===== src/rtl/vr_bus_pkg.sv =====
// ---------------------------------------------------------------------------
// vr_bus_pkg
// Shared definitions for both ends of the valid/ready bus: the control-state
// encoding used by bus sources and the handshake qualifier that decides
// whether a beat moves on a given clock edge.
// ---------------------------------------------------------------------------
package vr_bus_pkg;

  // Encodings are fixed so that state values read the same on both sides of
  // the bus when probed or logged.
  typedef enum logic [1:0] {
    ST_IDLE = 2'd0,
    ST_SEND = 2'd1,
    ST_GAP  = 2'd2
  } vr_state_e;

  // A beat transfers on a rising edge where both handshake signals are high.
  function automatic logic fire(input logic valid, input logic ready);
    return valid && ready;
  endfunction

endpackage : vr_bus_pkg


===== src/rtl/vr_burst_source.sv =====
// ---------------------------------------------------------------------------
// vr_burst_source
// Valid/ready stream source. A start request in IDLE launches a burst of
// len_i beats whose data counts up from base_i (wrapping at 2^DATA_W). The
// final beat carries m_last_o. Once the last beat is accepted, done_o pulses
// for one cycle and the block waits GAP_CYC idle cycles before it accepts
// another request. abort_i ends a burst early without a done_o pulse.
//
// Ports
//   clk        rising-edge clock
//   rst_n      asynchronous active-low reset
//   start_i    burst request, sampled only in IDLE
//   len_i      beat count, sampled with start_i (0 = ignore request)
//   base_i     first data value, sampled with start_i
//   abort_i    end the current burst (has effect only in SEND)
//   busy_o     high while in SEND or GAP
//   done_o     one-cycle pulse after the last beat is accepted
//   m_valid_o  stream valid
//   m_data_o   stream data
//   m_last_o   marks the final beat of the burst
//   m_ready_i  sink ready
//
// Every output comes straight from a flop, so there is no combinational path
// from m_ready_i or start_i to an output.
// ---------------------------------------------------------------------------
module vr_burst_source
  import vr_bus_pkg::*;
#(
  parameter int DATA_W  = 8,
  parameter int LEN_W   = 8,
  parameter int GAP_CYC = 2
) (
  input  logic              clk,
  input  logic              rst_n,
  input  logic              start_i,
  input  logic [LEN_W-1:0]  len_i,
  input  logic [DATA_W-1:0] base_i,
  input  logic              abort_i,
  output logic              busy_o,
  output logic              done_o,
  output logic              m_valid_o,
  output logic [DATA_W-1:0] m_data_o,
  output logic              m_last_o,
  input  logic              m_ready_i
);

  // The gap counter is loaded with GAP_CYC-1 and counts down to zero, so GAP
  // lasts exactly GAP_CYC cycles. It keeps at least one bit so that the
  // declaration stays legal when GAP_CYC is 0 or 1.
  localparam int              GAP_W    = (GAP_CYC > 1) ? $clog2(GAP_CYC) : 1;
  localparam logic [GAP_W-1:0] GAP_LOAD = GAP_W'((GAP_CYC > 0) ? GAP_CYC - 1 : 0);

  vr_state_e         state_q, state_d;
  logic [LEN_W-1:0]  rem_q,   rem_d;    // beats still to deliver, current beat included
  logic [GAP_W-1:0]  gap_q,   gap_d;
  logic              valid_q, valid_d;
  logic [DATA_W-1:0] data_q,  data_d;
  logic              last_q,  last_d;
  logic              busy_q,  busy_d;
  logic              done_q,  done_d;
  logic              xfer;

  assign xfer = fire(valid_q, m_ready_i);

  // NOTE: every next-state signal gets its hold value first. Any path through
  // the case statement that skips an assignment then holds the value instead
  // of inferring a latch.
  always_comb begin
    state_d = state_q;
    rem_d   = rem_q;
    gap_d   = gap_q;
    valid_d = valid_q;
    data_d  = data_q;
    last_d  = last_q;
    busy_d  = busy_q;
    done_d  = 1'b0;

    unique case (state_q)
      ST_IDLE: begin
        // A zero-length request is dropped. m_ready_i does not matter here.
        if (start_i && (len_i != '0)) begin
          state_d = ST_SEND;
          rem_d   = len_i;
          valid_d = 1'b1;
          data_d  = base_i;
          last_d  = (len_i == LEN_W'(1));
          busy_d  = 1'b1;
        end
      end

      ST_SEND: begin
        if (abort_i) begin
          // Abort takes priority over a transfer on the same edge. That beat
          // has still gone out on the bus, but the burst ends here.
          state_d = ST_IDLE;
          rem_d   = '0;
          valid_d = 1'b0;
          data_d  = '0;
          last_d  = 1'b0;
          busy_d  = 1'b0;
        end else if (xfer) begin
          if (last_q) begin
            rem_d   = '0;
            valid_d = 1'b0;
            data_d  = '0;
            last_d  = 1'b0;
            done_d  = 1'b1;
            if (GAP_CYC == 0) begin
              state_d = ST_IDLE;
              busy_d  = 1'b0;
            end else begin
              state_d = ST_GAP;
              gap_d   = GAP_LOAD;
            end
          end else begin
            // The data counter wraps naturally at the register width.
            data_d = data_q + DATA_W'(1);
            rem_d  = rem_q - LEN_W'(1);
            last_d = (rem_q == LEN_W'(2));
          end
        end
        // With valid high and ready low nothing changes, so data and last
        // hold steady through the stall.
      end

      ST_GAP: begin
        // start_i is ignored here and is not queued.
        if (gap_q == '0) begin
          state_d = ST_IDLE;
          busy_d  = 1'b0;
        end else begin
          gap_d = gap_q - GAP_W'(1);
        end
      end

      default: begin
        state_d = ST_IDLE;
        rem_d   = '0;
        gap_d   = '0;
        valid_d = 1'b0;
        data_d  = '0;
        last_d  = 1'b0;
        busy_d  = 1'b0;
      end
    endcase
  end

  // NOTE: sequential state uses non-blocking assignments only. All flops then
  // update together at the edge, and no flop sees another flop's new value in
  // the same cycle.
  always_ff @(posedge clk or negedge rst_n) begin
    if (!rst_n) begin
      state_q <= ST_IDLE;
      rem_q   <= '0;
      gap_q   <= '0;
      valid_q <= 1'b0;
      data_q  <= '0;
      last_q  <= 1'b0;
      busy_q  <= 1'b0;
      done_q  <= 1'b0;
    end else begin
      state_q <= state_d;
      rem_q   <= rem_d;
      gap_q   <= gap_d;
      valid_q <= valid_d;
      data_q  <= data_d;
      last_q  <= last_d;
      busy_q  <= busy_d;
      done_q  <= done_d;
    end
  end

  assign m_valid_o = valid_q;
  assign m_data_o  = data_q;
  assign m_last_o  = last_q;
  assign busy_o    = busy_q;
  assign done_o    = done_q;

endmodule : vr_burst_source


===== config.mk =====
export PLATFORM = asap7
export DESIGN_NAME = vr_burst_source
export DESIGN_NICKNAME = d
export VERILOG_FILES = /design/src/rtl/vr_bus_pkg.sv /design/src/rtl/vr_burst_source.sv
export SDC_FILE = /design/constraint.sdc
export NUM_CORES = 1
export LEC_CHECK = 0
export ABC_AREA = 1
export BUFFER_PORTS_ARGS = -buffer_cell BUFx2_ASAP7_75t_R
export CAP_MARGIN = 20
export CELL_PAD_IN_SITES_DETAIL_PLACEMENT = 1
export CELL_PAD_IN_SITES_GLOBAL_PLACEMENT = 1
export CORE_AREA = 1 1 8.8 9
export CORNER = TC
export CTS_CLUSTER_SIZE = 40
export DETAILED_ROUTE_END_ITERATION = 12
export DIE_AREA = 0 0 9.8 10
export GPL_TIMING_DRIVEN = 0
export PLACE_DENSITY = 0.91
export SLEW_MARGIN = 20
export SYNTH_ARGS = -nofsm -noshare
export SYNTH_HDL_FRONTEND = slang
export SYNTH_SLANG_ARGS = --single-unit

===== constraint.sdc =====
# times in ps, capacitances in fF
create_clock -name clk -period 295 [get_ports clk]
set_input_delay 44.25 -clock clk [delete_from_list [all_inputs] [get_ports clk]]
set_output_delay 44.25 -clock clk [all_outputs]
set_load 2 [all_outputs]

===== asap7_excerpts/config.mk =====
# Some lines of asap7/config.mk
# A value set with ?= is a default, which the design's own settings replace.
export DONT_USE_CELLS          = *x1p*_ASAP7* *xp*_ASAP7*
export DONT_USE_CELLS          += SDF* ICG*
export IO_PLACER_H             ?= M4
export IO_PLACER_V             ?= M5
export PLACE_DENSITY ?= 0.60
export MIN_ROUTING_LAYER       ?= M2
export MIN_CLK_ROUTING_LAYER   ?= M4
export MAX_ROUTING_LAYER       ?= M7

===== asap7_excerpts/tech.lef =====
# Some lines of asap7/lef/asap7_tech_1x_201209.lef
LAYER M1
  TYPE ROUTING ;
  DIRECTION VERTICAL ;
  PITCH 0.036 ;
  WIDTH 0.018 ;
END M1
LAYER M2
  TYPE ROUTING ;
  DIRECTION HORIZONTAL ;
  WIDTH 0.018 ;
  PITCH 0.045 0.036 ;
END M2
LAYER M3
  TYPE ROUTING ;
  DIRECTION VERTICAL ;
  PITCH 0.036 ;
  WIDTH 0.018 ;
END M3
LAYER M4
  TYPE ROUTING ;
  DIRECTION HORIZONTAL ;
  PITCH 0.048 ;
  WIDTH 0.024 ;
END M4
LAYER M5
  TYPE ROUTING ;
  DIRECTION VERTICAL ;
  PITCH 0.048 ;
  WIDTH 0.024 ;
END M5
LAYER M6
  TYPE ROUTING ;
  DIRECTION HORIZONTAL ;
  PITCH 0.064 ;
  WIDTH 0.032 ;
END M6
LAYER M7
  TYPE ROUTING ;
  DIRECTION VERTICAL ;
  PITCH 0.064 ;
  WIDTH 0.032 ;
  TYPE ROUTING ;
  DIRECTION VERTICAL ;
END M7
# Some lines of asap7/lef/asap7sc7p5t_28_R_1x_220121a.lef
SITE asap7sc7p5t
  CLASS CORE ;
  SIZE 0.054 BY 0.270 ;
END asap7sc7p5t

===== asap7_excerpts/setRC.tcl =====
# Some lines of asap7/setRC.tcl
# kohm/um and fF/um, for estimates until the routed wires are extracted.
set_layer_rc -layer M2 -resistance 4.62311E-02 -capacitance 1.84542E-01
set_layer_rc -layer M3 -resistance 3.63251E-02 -capacitance 1.53955E-01
set_layer_rc -layer M4 -resistance 2.03083E-02 -capacitance 1.89434E-01
set_layer_rc -layer M5 -resistance 1.93005E-02 -capacitance 1.71593E-01
set_layer_rc -layer M6 -resistance 1.18619E-02 -capacitance 1.76146E-01
set_layer_rc -layer M7 -resistance 1.25311E-02 -capacitance 1.47030E-01
set_wire_rc -signal -resistance 3.23151E-02 -capacitance 1.73323E-01
set_wire_rc -clock -resistance 5.13971E-02 -capacitance 1.44549E-01

===== asap7_excerpts/cells.lib =====
/* Excerpt of the cell library that the flow read, with its values unchanged. It holds, for a
   selection of cell families, the type with the most instances after synthesis. Some cells of the
   worst setup path after layout are included. Some of that path's arcs have their delay table, with
   only the index points near the path's slews and loads. Where several tables fit an arc's edges,
   the slowest sets its delay; tables that set no delay on this path are left out. Units and nominal
   conditions, the same in each file, are given once. Other cells, attributes and tables are
   omitted. */
/* asap7/lib/NLDM/asap7sc7p5t_AO_RVT_TT_nldm_211120.lib.gz */
library (asap7sc7p5t_AO_RVT_TT_nldm_211120) {
  delay_model : table_lookup;
  capacitive_load_unit (1,ff);
  leakage_power_unit : "1pW";
  time_unit : "1ps";
  voltage_unit : "1V";
  input_threshold_pct_fall : 50;
  input_threshold_pct_rise : 50;
  nom_temperature : 25;
  nom_voltage : 0.7;
  output_threshold_pct_fall : 50;
  output_threshold_pct_rise : 50;
  slew_lower_threshold_pct_fall : 10;
  slew_lower_threshold_pct_rise : 10;
  slew_upper_threshold_pct_fall : 90;
  slew_upper_threshold_pct_rise : 90;
  operating_conditions (PVT_0P7V_25C) {
    process : 1;
    temperature : 25;
    voltage : 0.7;
  }
  lu_table_template (delay_template_7x7_x1) {
    variable_1 : input_net_transition;
    variable_2 : total_output_net_capacitance;
  }
  cell (AOI21x1_ASAP7_75t_R) {
    area : 0.11664;
    leakage_power () {
      value : 126.959;
    }
    pin (Y) {
      direction : output;
      function : "(!A1 * !B) + (!A2 * !B)";
      timing () {
        related_pin : "B";
        timing_sense : negative_unate;
        timing_type : combinational;
        when : "(A1 * !A2)";
        cell_rise (delay_template_7x7_x1) {
          index_1 ("5, 10, 20");
          index_2 ("2.88, 5.76, 11.52, 23.04");
          values ( \
            "18.8431, 30.0584, 52.3643, 96.8933", \
            "20.4118, 31.6265, 53.9589, 98.4339", \
            "23.5692, 34.8207, 57.2122, 101.641" \
          );
        }
      }
    }
    pin (A1) {
      direction : input;
      capacitance : 1.11252;
    }
    pin (A2) {
      direction : input;
      capacitance : 0.963289;
    }
    pin (B) {
      direction : input;
      capacitance : 1.13437;
    }
  }
}
/* asap7/lib/NLDM/asap7sc7p5t_INVBUF_RVT_TT_nldm_220122.lib.gz */
library (asap7sc7p5t_INVBUF_RVT_TT_nldm_211120) {
  cell (INVx1_ASAP7_75t_R) {
    area : 0.04374;
    leakage_power () {
      value : 51.1588;
    }
    pin (Y) {
      direction : output;
      function : "!A";
    }
    pin (A) {
      direction : input;
      capacitance : 0.619928;
    }
  }
}
/* asap7/lib/NLDM/asap7sc7p5t_SEQ_RVT_TT_nldm_220123.lib */
library (asap7sc7p5t_SEQ_RVT_TT_nldm_220123) {
  lu_table_template (delay_template_7x7) {
    variable_1 : input_net_transition;
    variable_2 : total_output_net_capacitance;
  }
  cell (DFFASRHQNx1_ASAP7_75t_R) {
    area : 0.37908;
    leakage_power () {
      value : 288.555;
    }
    pin (QN) {
      direction : output;
      function : "IQN";
      timing () {
        related_pin : "CLK";
        timing_sense : non_unate;
        timing_type : rising_edge;
        cell_rise (delay_template_7x7) {
          index_1 ("40, 80, 160");
          index_2 ("0.72, 1.44");
          values ( \
            "61.9452, 67.1315", \
            "69.8395, 75.034", \
            "80.5917, 85.7686" \
          );
        }
      }
    }
    pin (CLK) {
      direction : input;
      capacitance : 0.462899;
    }
    pin (D) {
      direction : input;
      capacitance : 0.561679;
    }
    pin (RESETN) {
      direction : input;
      capacitance : 0.73979;
    }
    pin (SETN) {
      direction : input;
      capacitance : 1.07945;
    }
    ff (IQN,IQNN) {
      clear : "!SETN";
      clocked_on : "CLK";
      next_state : "!D";
      preset : "!RESETN";
    }
  }
}
/* asap7/lib/NLDM/asap7sc7p5t_SIMPLE_RVT_TT_nldm_211120.lib.gz */
library (asap7sc7p5t_SIMPLE_RVT_TT_nldm_211120) {
  lu_table_template (delay_template_7x7_x1) {
    variable_1 : input_net_transition;
    variable_2 : total_output_net_capacitance;
  }
  cell (NAND2x1_ASAP7_75t_R) {
    area : 0.08748;
    leakage_power () {
      value : 91.2355;
    }
    pin (Y) {
      direction : output;
      function : "(!A) + (!B)";
      timing () {
        related_pin : "A";
        timing_sense : negative_unate;
        timing_type : combinational;
        cell_fall (delay_template_7x7_x1) {
          index_1 ("20, 40");
          index_2 ("0.72, 1.44, 2.88");
          values ( \
            "10.6367, 13.1409, 17.5877", \
            "13.2224, 16.3091, 21.5071" \
          );
        }
      }
    }
    pin (A) {
      direction : input;
      capacitance : 0.990183;
    }
    pin (B) {
      direction : input;
      capacitance : 0.990331;
    }
  }
  cell (NOR2x1_ASAP7_75t_R) {
    area : 0.08748;
    leakage_power () {
      value : 82.0628;
    }
    pin (Y) {
      direction : output;
      function : "(!A * !B)";
    }
    pin (A) {
      direction : input;
      capacitance : 1.00136;
    }
    pin (B) {
      direction : input;
      capacitance : 1.01718;
    }
  }
  cell (NOR2x2_ASAP7_75t_R) {
    area : 0.1458;
    pin (Y) {
      direction : output;
      function : "(!A * !B)";
      timing () {
        related_pin : "A";
        timing_sense : negative_unate;
        timing_type : combinational;
        cell_fall (delay_template_7x7_x1) {
          index_1 ("5, 10, 20");
          index_2 ("2.88, 5.76, 11.52");
          values ( \
            "11.2455, 16.0231, 25.4734", \
            "12.9059, 17.7242, 27.2258", \
            "16.426, 21.2654, 30.7164" \
          );
        }
      }
    }
    pin (A) {
      direction : input;
      capacitance : 1.93079;
    }
    pin (B) {
      direction : input;
      capacitance : 2.05083;
    }
  }
}

After elaboration in Yosys (flattened, before gate mapping)
Cells that the tools add are included.
{ "totals": {"ff_bits": 23, "in_bits": 21, "output_inout_bits": 12, "elab_cells": 72} }
{ "classes": {"addsub": 3, "n_eq_ne": 12, "muxes": 38, "bitwise_logic": 2, "reduce_logical": 9} }
{ "ops": {"columns": ["cell", "count"], "rows": [
  ["$mux 8", 8],
  ["$pmux 8 s3", 2],
  ["$mux 1", 18],
  ["$ne 2x2->1 const B", 6],
  ["$pmux 1 s3", 4],
  ["$reduce_and 4->1", 3],
  ["$mux 2", 5],
  ["$add 8x1->8 const B", 1],
  ["$eq 8x1->1 const B", 1],
  ["$eq 8x2->1 const B", 1],
  ["$reduce_bool 8->1", 1],
  ["$sub 8x1->8 const B", 1],
  ["$ne 3x3->1 const B", 2],
  ["$pmux 2 s3", 1],
  ["$reduce_and 3->1", 2],
  ["$eq 2x1->1 const B", 1],
  ["$eq 2x2->1 const B", 1],
  ["$logic_and 1x1->1", 2],
  ["$logic_not 2->1", 1],
  ["$not 1->1", 2],
  ["$sub 1x1->1 const B", 1]
]} }

Logic depth before layout (Yosys ltp)
{ "logic_depth": {"word_depth": 5, "mapped_depth": 8, "depth_no_buf": 7} }

Worst setup path after synthesis
No wires, ideal clock.
{ "synth_timing": {"path_kind": "register -> register", "startpoint": "register state_q[0]", "endpoint": "register last_q, in the netlist m_last_o", "setup_time_ps": 28.0, "arrival_ps": 222.5, "t_required_ps": 267.0, "path_slack_ps": 44.5, "stages_incl_launch_ff": 9, "n_path_buf": 2, "period_less_slack_ps": 250.5, "path_cell_list": "DFFASRHQNx1 BUFx6f NOR2x2 NAND2x2 NOR2x2 AOI21x1 BUFx4f OAI21x1 OAI21x1"} }
{ "synth_via": {"elab_chain_len": 3, "word_cells_on_any_way": 8, "cone_classes": "eq/ne (4); mux (1); bitwise (1); reduce/logical (2)"} }
{ "synth_rtl": {"columns": ["element", "line_no", "text"], "rows": [
  ["start: declaration", "vr_burst_source.sv:53", "vr_state_e state_q, state_d;"],
  ["start signal: assignment", "vr_burst_source.sv:162", "state_q <= state_d;"],
  ["$eq 2x1->1 (tied with other cells)", "vr_burst_source.sv:78", "unique case (state_q)"],
  ["$ne 3x3->1 (no line) (tied with other cells)", null, null],
  ["$reduce_and 3->1 (no line)", null, null],
  ["end signal: assignment", "vr_burst_source.sv:167", "last_q <= last_d;"],
  ["end: declaration", "vr_burst_source.sv:58", "logic last_q, last_d;"]
]} }
Several ways; a longest one is shown, not always the timed one.
A chain may end at the register's enable or synchronous reset.

Worst setup path in the final report
{ "layout_timing": {"startpoint": "register state_q[0]", "endpoint": "register rem_q[1]"} }
{ "layout_via": {"elab_chain_len": 3, "word_cells_on_any_way": 8, "cone_classes": "eq/ne (4); mux (1); bitwise (1); reduce/logical (2)"} }
{ "layout_rtl": {"columns": ["element", "line_no", "text"], "rows": [
  ["$eq 2x1->1 (tied with other cells)", "vr_burst_source.sv:78", null],
  ["$ne 3x3->1 (no line) (tied with other cells)", null, null],
  ["$reduce_and 3->1 (no line)", null, null],
  ["end signal: assignment", "vr_burst_source.sv:163", "rem_q <= rem_d;"],
  ["end: declaration", "vr_burst_source.sv:54", "logic [LEN_W-1:0] rem_q, rem_d;"]
]} }
Several ways; a longest one is shown, not always the timed one.

Use of the excerpt's cells after synthesis
{ "synth_cell_usage": {"columns": ["lib_cell", "count", "total_area_um2"], "rows": [
  ["NAND2x1", 39, 3.412],
  ["INVx1", 29, 1.268],
  ["NOR2x1", 25, 2.187],
  ["DFFASRHQNx1", 23, 8.719],
  ["AOI21x1", 20, 2.333],
  ["NOR2x2", 2, 0.292],
  ["types not in the excerpt (18)", 73, 7.932],
  ["total", 211, 26.142]
]} }

Slew, load and delay along the final worst setup path
Loads are pin plus wire capacitance. Wire resistance can move a delay away from a plain table lookup.
{ "layout_launch": {"path_kind": "register -> register", "launch_clk_at_ps": 51.4} }
{ "layout_path_arcs": {"columns": ["lib_cell", "pins", "edge_in_out", "input_wire_delay_ps", "input_slew_ps", "fanout", "output_load_fF", "arc_delay_ps"], "rows": [
  ["DFFASRHQNx1", "CLK -> QN", "rise -> rise", 0.0, 43.5, 1, 1.34, 67.0],
  ["BUFx6f", "A -> Y", "rise -> rise", 0.1, 25.1, 7, 6.67, 23.8],
  ["NOR2x2", "A -> Y", "rise -> fall", 0.4, 14.9, 2, 4.96, 17.9],
  ["NAND2x2", "B -> Y", "fall -> rise", 0.5, 23.5, 3, 3.72, 19.6],
  ["NOR2x2", "B -> Y", "rise -> fall", 0.3, 25.6, 2, 2.51, 15.3],
  ["AOI21x1", "B -> Y", "fall -> rise", 0.1, 15.6, 6, 7.15, 38.4],
  ["BUFx4f", "A -> Y", "rise -> rise", 0.8, 70.5, 10, 13.72, 42.1],
  ["NAND2x1", "A -> Y", "rise -> fall", 3.9, 39.3, 1, 1.39, 15.9],
  ["OAI21x1", "B -> Y", "fall -> rise", 0.1, 15.9, 1, 0.63, 8.8]
]} }
{ "layout_capture": {"arrival_ps": 306.6, "t_required_ps": 327.2, "path_slack_ps": 20.6} }

==> out/metrics.cfg <==
[cts]
cts_buffers = 3
htreeDepth = 1
cts_hold_buf = 0
clk_pin_slew_ps = 43
postCtsSetupRepairBufs = 0
cts_tree = built
clockBufferDepth = 2
cts_num_sinks = 23
cts_resized = 0
root_buffer = BUFx2
clk_latency_ps = 52

[timing]
finalSetupTns_ps = 0
period_share = 0.930
setup_ws_ps = 20.6
fmax_mhz = 3640
setup_viol = 0
rsz0062_at_grt = false
relSlewSlack = 0.661
worst_slew_pin_slew_ps = 109
whs_ps = 2.05
min_period_ps = 274
final_hold_viol_count = 0
final-max-slew-violation-count = 0
fin_worst_skew_ps = 5.22

[critical_path]
cp_slowest_stage_delay_ps = 67
path_depth = 8
cpMaxStageDelayCell = DFFASRHQNx1
timing.critical_path.from_type = flop
critPathBufInv = 2
worstRegToRegCells = 8
worstSetupEndpoint = rem_q[1]$_DFFE_PN0P_
crit_type = reg2reg
reg2reg_to = rem_q[1]$_DFFE_PN0P_
endpoint_kind = flop
crit_family = simple AND/OR/NAND/NOR gates
critPathLaunch = state_q[0]$_DFFE_PN0P_
path_max_fanout = 10
r2r_start = state_q[0]$_DFFE_PN0P_
arrival_ps = 307
cp.required_ps = 327
r2r_setup_slack_ps = 21
cpMostUsedCell = NOR2x2
crit_path_cell_trace = BUFx6f, NOR2x2, NAND2x2, NOR2x2, AOI21x1, BUFx4f, NAND2x1, OAI21x1

[run_status]
outcome = finished clean

[die]
dieHeight_um = 10
io_pins = 33
core_area_um2 = 60.5
start_util = 0.432
design.die.area_um2 = 98.0
std_cell_rows = 29
die_x_um = 9.80

[logic_synthesis]
synth-compound-area-share = 0.208
synthAdderAreaFrac = 0
ys_ff_latch = 23
synth_largest_area_cell = DFFASRHQNx1
synth_area_um2 = 26.1
ys_seq_area_frac = 0.334
yosysMostFrequentCell = NAND2x1
synth_area_leaders = DFFASRHQNx1, NAND2x1, AOI21x1, NOR2x1, OAI21x1
synthCells = 211
syn_area_per_cell_um2 = 0.124
netlist.area_leader.share = 0.334
synth_warnings = 1
yosysUniqueCellTypes = 24
yosys.area_share.xor_xnor = 0.0307
synthSimpleGateAreaFrac = 0.346
synth_comb_area_leader = simple AND/OR/NAND/NOR gates
async_reset_ff_frac = 1.00
synthFlopType = DFFASRHQNx1
synth.top_cells.by_count = NAND2x1, INVx1, NOR2x1

[routing]
first_pass_iters = 4
antenna_left = 0
drc = 0
vias_per_cell = 5.81
wire_per_inst_um = 1.71
vias = 1900
wirelength_um = 558
drt_iter0_drc = 29

[flow_run]
cap_violations = 0

[placement]
gp_congestion = 0.538
preCtsSetupSlack_ps = 23.0
placed_cells = 323
numPortBuffers = 32
dpl.hpwl_um = 440

[pwr]
p_int_mw = 0.328
leakagePower_nw = 20.5
finalPower_mw = 0.634
sw_frac_of_total = 0.482
p_per_area_nw_per_um2 = 20100
clkPwrFrac = 0.088
ir_drop_mv = 3.54
seq_power_share = 0.298
power_frac_comb = 0.614
p_sw_mw = 0.306

[finish]
fillerInstances = 470
nets = 291
final_cells = 327
drive_above_1_share = 0.257
syn_to_final_growth_pct = 20.7
n_antenna_cell = 0

[global_routing]
track_usage = 0.0750
grt_pass1_vias = 1939
grt_pass1_wl_um = 934
grt-ovfl-total = 0
grt_max_degree = 24

[min_path]
hp-class = in2async

==> cells by family after synthesis <==
kind of cell	Yosys count
AND/OR/NAND/NOR	96
other	1
flip-flops	23
buffers and inverters	37
AO/OA/AOI/OAI	49
XOR/XNOR	5
==> flip-flops by register name, indices dropped and copies added (netlist names) <==
signal / count
gap_q: 1
busy_o: 1
rem_q: 8
state_q: 2
m_valid_o: 1
m_data_o: 8
m_last_o: 1
done_o: 1
==> cells in the final DEF, fill, tap and decap left out, drive strengths merged <==
master,instances
INV,29
NOR2,27
BUF,44
AOI21,20
OAI21,18
NOR3,1
AND3,12
OR2,1
AND2,12
AO21,8
NAND3,3
DFFASRHQN,23
XOR2,4
NAND2,40
OA21,3
TIEHI,23
XNOR2,1
==> worst register-to-register path: cells and delay by family, from the launching register on <==
kind                   cells  stage delay (ps)
and+or+nand+nor            4               74
buffers and inverters      2               67
DFF                        1               67
AOI/OAI and AO/OA          2               47
==> stage by stage <==
stage / instance area [µm²] / utilization
after floorplan: 27.1 / -
after CTS: 31.6 / 0.522
after global routing: 31.6 / 0.522
after detailed placement: 31.1 / 0.515
final: 31.6 / 0.522
after global placement: 31.1 / 0.515
==> power by group through the flow <==
stage	sequential, mW	clock (mW)	combinational, mW
after detailed placement	0.193	0	0.391
after global routing	0.193	0.0593	0.411
after CTS	0.190	0.0565	0.392
after floorplan	0.187	0	0.330
final	0.189	0.0557	0.389
after global placement	0.192	0	0.384
==> per-layer routing <==
layer,routed length [µm],global-route usage,vias up
M7,0,0,-
M6,0,0,0
M5,19,0.0241,0
M4,30,0.0144,18
M3,284,0.155,78
M2,224,0.169,1053
M1,-,-,751
==> how the worst min path moves through the flow <==
stage | from | to | slack, ps | depth (start not counted)
floorplan | rst_n | busy_o$_DFFE_PN0P_ | 23 | 0
global placement | busy_o$_DFFE_PN0P_ | busy_o$_DFFE_PN0P_ | 57 | 1
detailed placement | busy_o$_DFFE_PN0P_ | busy_o$_DFFE_PN0P_ | 61 | 1
CTS | rst_n | gap_q$_DFFE_PN0P_ | 2 | 1
global route | rst_n | gap_q$_DFFE_PN0P_ | 2 | 1
finish | rst_n | m_data_o[4]$_DFFE_PN0P_ | 2 | 1
==> layout make-up <==
cell class                      instances  area [µm²]  area share
Sequential cell                        23        8.72       0.276
Clock buffer                            4       0.423      0.0134
Tie cell                               23        1.01      0.0319
Multi-Input combinational cell        150        15.3       0.485
Tap cell                               58        1.69      0.0536
Buffer                                  8       0.816      0.0259
Timing Repair Buffer                   32        2.33      0.0739
Inverter                               29        1.27      0.0402
Note: power is estimated with default switching activity, not from simulation.
